## src/rtl/uart_tx_arbiter.sv

```systemverilog
// uart_tx_arbiter
// Round-robin arbiter that lets NUM_REQ byte producers share one UART
// transmitter. The transmitter has no busy or done output, so this block
// times each frame itself, then holds off for an optional inter-frame gap.
// The transmitter sees a one-cycle start pulse and a byte that is held
// stable from the grant until the next grant.
module uart_tx_arbiter #(
    parameter int NUM_REQ    = 4,
    parameter int FRAME_CLKS = 10416,
    parameter int GAP_CLKS   = 0
) (
    input  logic                       clk,
    input  logic                       rst,
    input  logic [NUM_REQ-1:0]         req_valid,
    input  logic [8*NUM_REQ-1:0]       req_data,
    output logic [NUM_REQ-1:0]         req_ready,
    output logic                       tx_start,
    output logic [7:0]                 tx_data,
    output logic                       busy,
    output logic [$clog2(NUM_REQ)-1:0] grant_id
);

    localparam int ID_W    = $clog2(NUM_REQ);
    localparam int CNT_MAX = (FRAME_CLKS > GAP_CLKS) ? FRAME_CLKS : GAP_CLKS;
    localparam int CNT_W   = $clog2(CNT_MAX + 1);

    // Counter reload values; the gap load is only used when a gap exists
    localparam logic [CNT_W-1:0] FRAME_LOAD = CNT_W'(FRAME_CLKS - 1);
    localparam logic [CNT_W-1:0] GAP_LOAD   = CNT_W'((GAP_CLKS > 0) ? (GAP_CLKS - 1) : 0);

    typedef enum logic [1:0] {
        IDLE  = 2'd0,
        START = 2'd1,
        WAIT  = 2'd2,
        GAP   = 2'd3
    } state_t;

    state_t            state;
    logic [ID_W-1:0]   rr_ptr;
    logic [CNT_W-1:0]  cnt;

    logic              pick_found;
    logic [ID_W-1:0]   pick_idx;
    logic [7:0]        pick_data;

    // Rotating-priority search: first valid requester starting at rr_ptr
    always_comb begin
        logic [ID_W:0] cand;
        int            ci;
        pick_found = 1'b0;
        pick_idx   = '0;
        pick_data  = 8'h00;
        cand       = '0;
        ci         = 0;
        for (int k = 0; k < NUM_REQ; k++) begin
            cand = {1'b0, rr_ptr} + (ID_W+1)'(k);
            if (cand >= (ID_W+1)'(NUM_REQ)) begin
                cand = cand - (ID_W+1)'(NUM_REQ);
            end
            ci = int'(cand);
            if (!pick_found && req_valid[ci]) begin
                pick_found = 1'b1;
                pick_idx   = cand[ID_W-1:0];
                pick_data  = req_data[8*ci +: 8];
            end
        end
    end

    // Accept is offered only in IDLE and never while reset is held
    assign req_ready = (state == IDLE && !rst && pick_found)
                       ? (NUM_REQ'(1) << pick_idx) : '0;

    // Control FSM: grant, start pulse, frame timing, optional gap
    always_ff @(posedge clk or posedge rst) begin
        if (rst) begin
            state    <= IDLE;
            rr_ptr   <= '0;
            tx_start <= 1'b0;
            tx_data  <= 8'h00;
            busy     <= 1'b0;
            grant_id <= '0;
            cnt      <= '0;
        end else begin
            tx_start <= 1'b0;
            case (state)
                IDLE: begin
                    if (pick_found) begin
                        tx_data  <= pick_data;
                        grant_id <= pick_idx;
                        rr_ptr   <= (pick_idx == ID_W'(NUM_REQ - 1)) ? '0 : pick_idx + 1'b1;
                        tx_start <= 1'b1;
                        busy     <= 1'b1;
                        state    <= START;
                    end
                end
                START: begin
                    cnt   <= FRAME_LOAD;
                    state <= WAIT;
                end
                WAIT: begin
                    if (cnt == '0) begin
                        if (GAP_CLKS > 0) begin
                            cnt   <= GAP_LOAD;
                            state <= GAP;
                        end else begin
                            busy  <= 1'b0;
                            state <= IDLE;
                        end
                    end else begin
                        cnt <= cnt - 1'b1;
                    end
                end
                GAP: begin
                    if (cnt == '0) begin
                        busy  <= 1'b0;
                        state <= IDLE;
                    end else begin
                        cnt <= cnt - 1'b1;
                    end
                end
                default: begin
                    busy  <= 1'b0;
                    state <= IDLE;
                end
            endcase
        end
    end

endmodule
```

## config.mk

```make
export PLATFORM = asap7
export DESIGN_NAME = uart_tx_arbiter
export DESIGN_NICKNAME = d
export VERILOG_FILES = /design/src/rtl/uart_tx_arbiter.sv
export SDC_FILE = /design/constraint.sdc
export NUM_CORES = 1
export LEC_CHECK = 0
export BUFFER_PORTS_ARGS = -buffer_cell BUFx4_ASAP7_75t_R
export CORE_ASPECT_RATIO = 0.5
export CORE_MARGIN = 1.2
export CORE_UTILIZATION = 60
export CORNER = BC
export CTS_CLUSTER_DIAMETER = 5
export DETAILED_ROUTE_END_ITERATION = 10
export GPL_TIMING_DRIVEN = 0
export PLACE_DENSITY = 0.92
export SLEW_MARGIN = 20
export SYNTH_ARGS = -nofsm -noshare
export SYNTH_HDL_FRONTEND = slang
export SYNTH_SLANG_ARGS = --single-unit
```

## constraint.sdc

```tcl
# times in ps, capacitances in fF
create_clock -name clk -period 450 [get_ports clk]
set_clock_uncertainty 15 [all_clocks]
set_input_delay 90 -clock clk [delete_from_list [all_inputs] [get_ports clk]]
set_output_delay 90 -clock clk [all_outputs]
set_load 10 [all_outputs]
```

==> metrics.log, run 1 <==
INFO  metric clock.fmax = roughly 2600 MHz
INFO  metric crit_arrival = ~280 ps
INFO  metric detail_route.wl_per_cell = between 1.5 and 2 µm
INFO  metric worstSkewPairLatency = roughly 40 ps
INFO  metric critical_path.top_delay_family = buffers and inverters
INFO  metric die-width = about 14 µm
INFO  metric setup_tns = 0 ps
INFO  metric via_per_inst = between 7 and 8
INFO  metric peakVddDrop = between 0.008 and 0.009 V
INFO  metric hold_viol_final = 0
INFO  metric first_iter_violations = 79
INFO  metric areaGrowthSynthToFinish = 22.39%
INFO  metric avgSynthCellArea = around 0.12 µm²
INFO  metric critical_path.max_fanout = 10
INFO  metric port-buffer-count = slightly above 50
INFO  metric startpoint = req_valid[1]
INFO  metric rows = 20
INFO  metric numPlacedInstances = 425
INFO  metric critical_path_class = primary input to output pin
INFO  metric finalSetupViolations = 0
INFO  metric seq_area_frac_synth = ~30%
INFO  metric maximum_number_of_pins_on_one_net_before_global_route_repair = 33
INFO  metric yosys_warnings = 1
INFO  metric place.detailed.hpwl = between 600 and 700 µm
INFO  metric start_util = between 60% and 70%
INFO  metric ys_ff_latch = 30
INFO  metric cts-buffers-inserted = 5
INFO  metric cts_setup_buffers = 0
INFO  metric layout_worst_path_cycle_share = between 80% and 90%
INFO  metric cp-start-kind = primary input
INFO  metric cts_htree_levels = 2
INFO  metric die_height = roughly 8 µm
INFO  metric place_congestion = about 0.57
INFO  metric core-area = between 60 and 70 µm²
INFO  metric layout_common_cells = 56 x BUFx4, 55 x AO21x1, 44 x AND2x2, 36 x INVx1
INFO  metric clock_tree.buffer_depth = 2
INFO  metric cp.buffers_inverters = 4
INFO  metric synth_top_cell_area_share = just over 30%
INFO  metric post_synthesis_instance_total = about 310
INFO  metric power-per-cell-area = between 10000 and 15000 nW/µm²
INFO  metric leakage = approximately 26 nW
INFO  metric final_nets = 430
INFO  metric status = finished clean
INFO  metric grt_usage = 9.034%
INFO  metric tritoncts = done
INFO  metric slew-limit-headroom = about two fifths
INFO  metric via_count = around 3.1k
INFO  metric synthArstFlopShare = between 90% and 100%
INFO  metric drtPass1Iterations = 4
INFO  metric setup.worst_path.end_class = output pin
INFO  metric hold_ws = around 24 ps
INFO  metric post_cts_resized = 0
INFO  metric postRouteAntennaNets = 0
INFO  metric cts_root_buf = BUFx4
INFO  metric worstHoldPathType = register to register
INFO  metric critical-path-max-stage-delay = between 30 and 40 ps
INFO  metric grt_setup_unrepaired = false
INFO  metric critical_path.cell_chain = BUFx4, BUFx2, NOR2x1, OA211x2, OR4x1, INVx1, AND4x1, BUFx4
INFO  metric global_route.overflow_total = 0
INFO  metric final.setup.worst_slack = ~68 ps
INFO  metric synth_area = between 30 and 40 µm²
INFO  metric n_antenna_cell = 0
INFO  metric cap_viol_max_count = 0
INFO  metric netlist.top_cell.by_area = DFFASRHQNx1
INFO  metric route.final.wire_length = about 800 µm
INFO  metric r2r-start = cnt[0]
INFO  metric cell_type_with_the_highest_occurrence_count_on_the_critical_path = BUFx4
INFO  metric yosysUniqueCellTypes = 38
INFO  metric remaining_drc_errors = 0
INFO  metric slew_violations = 0
INFO  metric post-route-min-period = roughly 380 ps
INFO  metric numClockSinks = 30
INFO  metric layout_commonest_cell = BUFx4
INFO  metric area_of_the_die = 108.5 µm²
INFO  metric hp-start = cnt[11]
INFO  metric synth.top_cells.by_area = DFFASRHQNx1 30%, AO21x1 13%, AND2x2 10%, OA31x2 4.7%, INVx1 4.2%
INFO  metric pre_cts_slack = slightly above 70 ps
INFO  metric cts_hold_buffers = 0
INFO  metric boundaryPins = 54
INFO  metric drive_gt1_share = between 40% and 50%
INFO  metric worst-endpoint-required = 345 ps
INFO  metric post_layout_nonfiller_instances = 432
INFO  metric critical_path.slowest_cell = OR4x1
INFO  metric tightest_slew = about 190 ps
INFO  metric synthFlopType = DFFASRHQNx1
INFO  metric clk_transition_reported_paths = between 10 and 15 ps
INFO  metric vias_in_the_first_global_route = 3036
INFO  metric global_route_wire_length_before_repair = 1335 µm
worst register-to-register path, stage delays in order, from the launching register on:
cell,delay (ps)
DFFASRHQNx1,58
AND3x2,35
AND4x2,33
AO21x2,27
INVx6,12
OA211x2,29
AOI21x1,9
through the flow:
step / total power, W / cell area [µm²] / util (%)
3_5_place_dp: 0.0005252 / 45.15 / 75.17
6_report: 0.0005976 / 45.91 / 76.43
3_3_place_gp: 0.0005188 / 45.15 / 75.17
5_1_grt: 0.0006167 / 45.91 / 76.43
4_1_cts: 0.0005961 / 45.91 / 76.43
2_1_floorplan: 0.0004574 / 38.78 / -
registers in the layout, summed over array words and instances (netlist names):
register and cells:
grant_id 2, tx_start 1, state 2, rr_ptr 2, tx_data 8, cnt 14, busy 1
final timing paths:
kind | slack (ps) | depth (start not counted) | endpoint
min in group asynchronous | 90 | 2 | cnt[7]
max in group asynchronous | 301 | 2 | cnt[1]
worst max-delay path | 68 | 8 | req_ready[1]
worst min register to register | 24 | 1 | cnt[11]
worst min-delay path | 24 | 1 | cnt[11]
worst max register to register | 219 | 6 | cnt[8]
synth_stat cells (3+ instances only):
library cell	number
AND2x2	44
AND3x1	12
AND4x1	6
AND4x2	3
AND5x1	3
AO21x1	55
AO22x1	9
AO32x1	3
AOI211x1	3
AOI21x1	9
BUFx2	13
BUFx6f	3
DFFASRHQNx1	30
INVx1	36
NAND2x1	9
NOR2x1	8
OA211x2	7
OA21x2	9
OA31x2	8
OAI21x1	6
OR2x2	3
OR3x1	4
OR4x1	3
per-layer routing:
layer | global-route usage, % | wire, µm | vias up
M6 | 0 | 0 | 0
M5 | 3.342 | 41 | 0
M4 | 2.747 | 78 | 43
M7 | 0 | 0 | -
M1 | - | - | 1212
M2 | 19.70 | 277 | 1686
M3 | 18.33 | 402 | 205
layout make-up:
class | instances | area, µm²
Clock inverter | 1 | 0.07290
Multi-Input combinational cell | 217 | 22.67
Tap cell | 40 | 1.166
Inverter | 38 | 1.750
Fill cell | 337 | 14.16
Timing Repair Buffer | 51 | 5.205
Tie cell | 30 | 1.312
Sequential cell | 30 | 11.37
Clock buffer | 6 | 0.6853
Buffer | 19 | 1.677
logic make-up (layout without fill, tap and decap cells):
group                     after synthesis  in the layout  share of synthesized area, %
AOI/OAI and AO/OA                     114            114                         34.24
xor gates and xnor gates                2              2                        0.8550
other                                   1             30                        0.1166
and+or+nand+nor                       101            101                         25.34
DFF                                    30             30                         30.31
buffers and inverters                  57            115                         9.133
power by group:
part           leakage (nW)  total (W)  internal, W  switching (W)
sequential             3.51   0.000161     0.000135      0.0000260
combinational          22.2   0.000365     0.000168       0.000197
clock                 0.582  0.0000718    0.0000376      0.0000342
total                  26.3   0.000598     0.000341       0.000257
No activity file was read; power rests on OpenSTA's default activity.
==> run 2: changes to the inputs <==
- CORE_UTILIZATION: 60 -> 51
- PLACE_DENSITY: 0.92 -> 0.84
- clock period: 450 -> 350 ps (I/O delays scaled with it)
==> metrics.log, run 2 (synthesis results as in run 1) <==
INFO  metric clock_tree.buffer_depth = 2 (unchanged)
INFO  metric rows = 21 (+5.0%)
INFO  metric crit_arrival = 255 ps (-22 ps)
INFO  metric routed-wl-m4 = 85 µm (+9.0%)
INFO  metric clock.fmax = between 2000 and 3000 MHz
INFO  metric place_congestion = 0.5266 (-7.9%)
INFO  metric register_area = 11.37 µm² (unchanged)
INFO  metric fin_area = 46.42 µm² (+1.1%)
INFO  metric areaGrowthSynthToFinish = 23.75%
INFO  metric grt_setup_unrepaired = false
INFO  metric drtPass1Iterations = 3 (-1)
INFO  metric layout_worst_path_cycle_share = ~97%
INFO  metric dpl_cell_area = 45.21 µm² (+0.13%)
INFO  metric leakage = 26.74 nW (+1.6%)
INFO  metric power-per-cell-area = 17080 nW/µm² (+31%)
INFO  metric start_util = 54.94% (-7.5 points)
INFO  metric postRouteAntennaNets = 0 (unchanged)
INFO  metric numPlacedInstances = 427 (+0.47%)
INFO  metric final_core_util = 67.99% (-8.4 points)
INFO  metric worstSkewPairLatency = 40 ps (about the same)
INFO  metric cts_htree_levels = 2 (unchanged)
INFO  metric maximum_number_of_pins_on_one_net_before_global_route_repair = 33 (unchanged)
INFO  metric routedLengthm2 = 280 µm (+1.1%)
INFO  metric route.final.wire_length = 804 µm (+0.63%)
INFO  metric status = finished clean
INFO  metric numClockSinks = 30 (unchanged)
INFO  metric first_iter_violations = 149 (+89%)
INFO  metric boundaryPins = 54 (unchanged)
INFO  metric critical_path.max_fanout = 10 (unchanged)
INFO  metric clk_transition_reported_paths = 15 ps (about the same)
INFO  metric cap_viol_max_count = 0 (unchanged)
INFO  metric global_route_wire_length_before_repair = 1322 µm (-0.97%)
INFO  metric tritoncts = done
INFO  metric via_count = 3158 (+0.38%)
INFO  metric die-width = 14.53 µm (+7.0%)
INFO  metric final.fill_count = 379 (+12%)
INFO  metric multi_input_area = 22.69 µm² (about the same)
INFO  metric finalSetupViolations = 0 (unchanged)
INFO  metric cp-start-kind = register
INFO  metric final_nets = 432 (+0.47%)
INFO  metric critical_path_class = register to output pin
INFO  metric worst-endpoint-required = 265 ps (-80 ps)
INFO  metric via_per_inst = 7.227 (-0.77%)
INFO  metric grt_usage = 8.141% (-0.89 points)
INFO  metric hold-path-cell-count = 1 (unchanged)
INFO  metric post_layout_nonfiller_instances = 437 (+1.2%)
INFO  metric worstRegToRegCells = 6 (unchanged)
INFO  metric cts_hold_buffers = 0 (unchanged)
INFO  metric tightest_slew = 193.3 ps (+2.143 ps)
INFO  metric port-buffer-count = 51 (unchanged)
INFO  metric global_route.overflow_total = 0 (unchanged)
INFO  metric slew_violations = 0 (unchanged)
INFO  metric detail_route.wl_per_cell = 1.840 µm (-0.53%)
INFO  metric vias_in_the_first_global_route = 2978 (-1.9%)
INFO  metric regMostFlops = cnt
INFO  metric layout_commonest_cell = BUFx4
INFO  metric post-route-min-period = about 340 ps
INFO  metric layout_common_cells = 56 x BUFx4, 55 x AO21x1, 44 x AND2x2, 35 x INVx1
INFO  metric cts-buffers-inserted = 5 (unchanged)
INFO  metric core-area = 68.28 µm² (+14%)
INFO  metric worstHoldPathType = register to register
INFO  metric cts_root_buf = BUFx4
INFO  metric setup_tns = 0 ps (unchanged)
INFO  metric drive_gt1_share = 41.77% (+0.96 points)
INFO  metric slew-limit-headroom = 39.61% (-0.67 points)
INFO  metric remaining_drc_errors = 0 (unchanged)
INFO  metric setup.worst_path.end_class = output pin
INFO  metric peakVddDrop = 0.005989 V (-30%)
INFO  metric die_height = 8.465 µm (+5.9%)
INFO  metric biggestRegsByFlops = cnt (14), tx_data (8)
INFO  metric place.detailed.hpwl = 635.6 µm (about the same)
INFO  metric n_antenna_cell = 0 (unchanged)
INFO  metric area_of_the_die = 123.0 µm² (+13%)
INFO  metric hold_viol_final = 0 (unchanged)
INFO  metric wl_m3 = 399 µm (-0.75%)
INFO  metric largest_reg_flops = 14 (unchanged)
run 2: cell count changes in the layout (fill, tap and decap cells not counted), sizes merged:
cell  previous run  this run
INV             39        38
BUF             76        80
run 2: per-stage QoR:
| step | total power [W] | hold WS (ps) | setup WS [ps] |
|---|---|---|---|
| finish | 0.0007931 | 24.31 | 10.02 |
| global route | 0.0008196 | 26.40 | 4.026 |
| CTS | 0.0007871 | 24.00 | 7.232 |
| detailed placement | 0.0006747 | 23.73 | 11.59 |
| global placement | 0.0006681 | 23.14 | 12.18 |
| floorplan | 0.0005881 | 21.75 | 35.45 |
run 2: cell type report:
cell class,instances,area share (%)
Tap cell,42,2.638
Timing Repair Buffer,53,11.59
Clock buffer,8,2.136
Sequential cell,30,24.50
Multi-Input combinational cell,217,48.87
Tie cell,30,2.827
Inverter,38,3.800
Buffer,19,3.643
run 2: final timing paths:
check | start | end | slack [ps]
setup reg to reg | cnt[0] | cnt[8] | 118
max in group asynchronous | rst | cnt[0] | 221
setup / recovery | rr_ptr[1] | req_ready[1] | 10
hold reg to reg | cnt[11] | cnt[11] | 24
min in group asynchronous | rst | rr_ptr[1] | 70
hold / removal | cnt[11] | cnt[11] | 24
run 2: timing repair:
action,in CTS,in global routing
gates resized for setup,0,3
setup buffers,0,2
endpoints found under the hold margin,0,0
setup endpoints to repair,0,2
run 2: metal layers:
metal  vias to the layer above  global-route usage [%]  part of all wire, %
M5                           0                   2.547                  4.7
M4                          41                   2.222                   11
M1                        1217                       -                    -
M7                           -                       0                    0
M3                         238                   17.37                   50
M6                           0                       0                    0
M2                        1662                   17.42                   35
run 2: critical path, stage by stage (launching register included):
cell and delay, ps:
DFFASRHQNx1 49, BUFx3 26, AND2x2 19, AO21x1 21, AOI221x1 27, BUFx3 20
AND4x1 22, BUFx4 26
run 2: where the power goes:
| group | switching [W] | total [W] | internal (W) |
|---|---|---|---|
| clock network | 0.0000436 | 0.000113 | 0.0000696 |
| logic | 0.000253 | 0.000473 | 0.000220 |
| registers | 0.0000327 | 0.000207 | 0.000174 |
| total | 0.000329 | 0.000793 | 0.000464 |
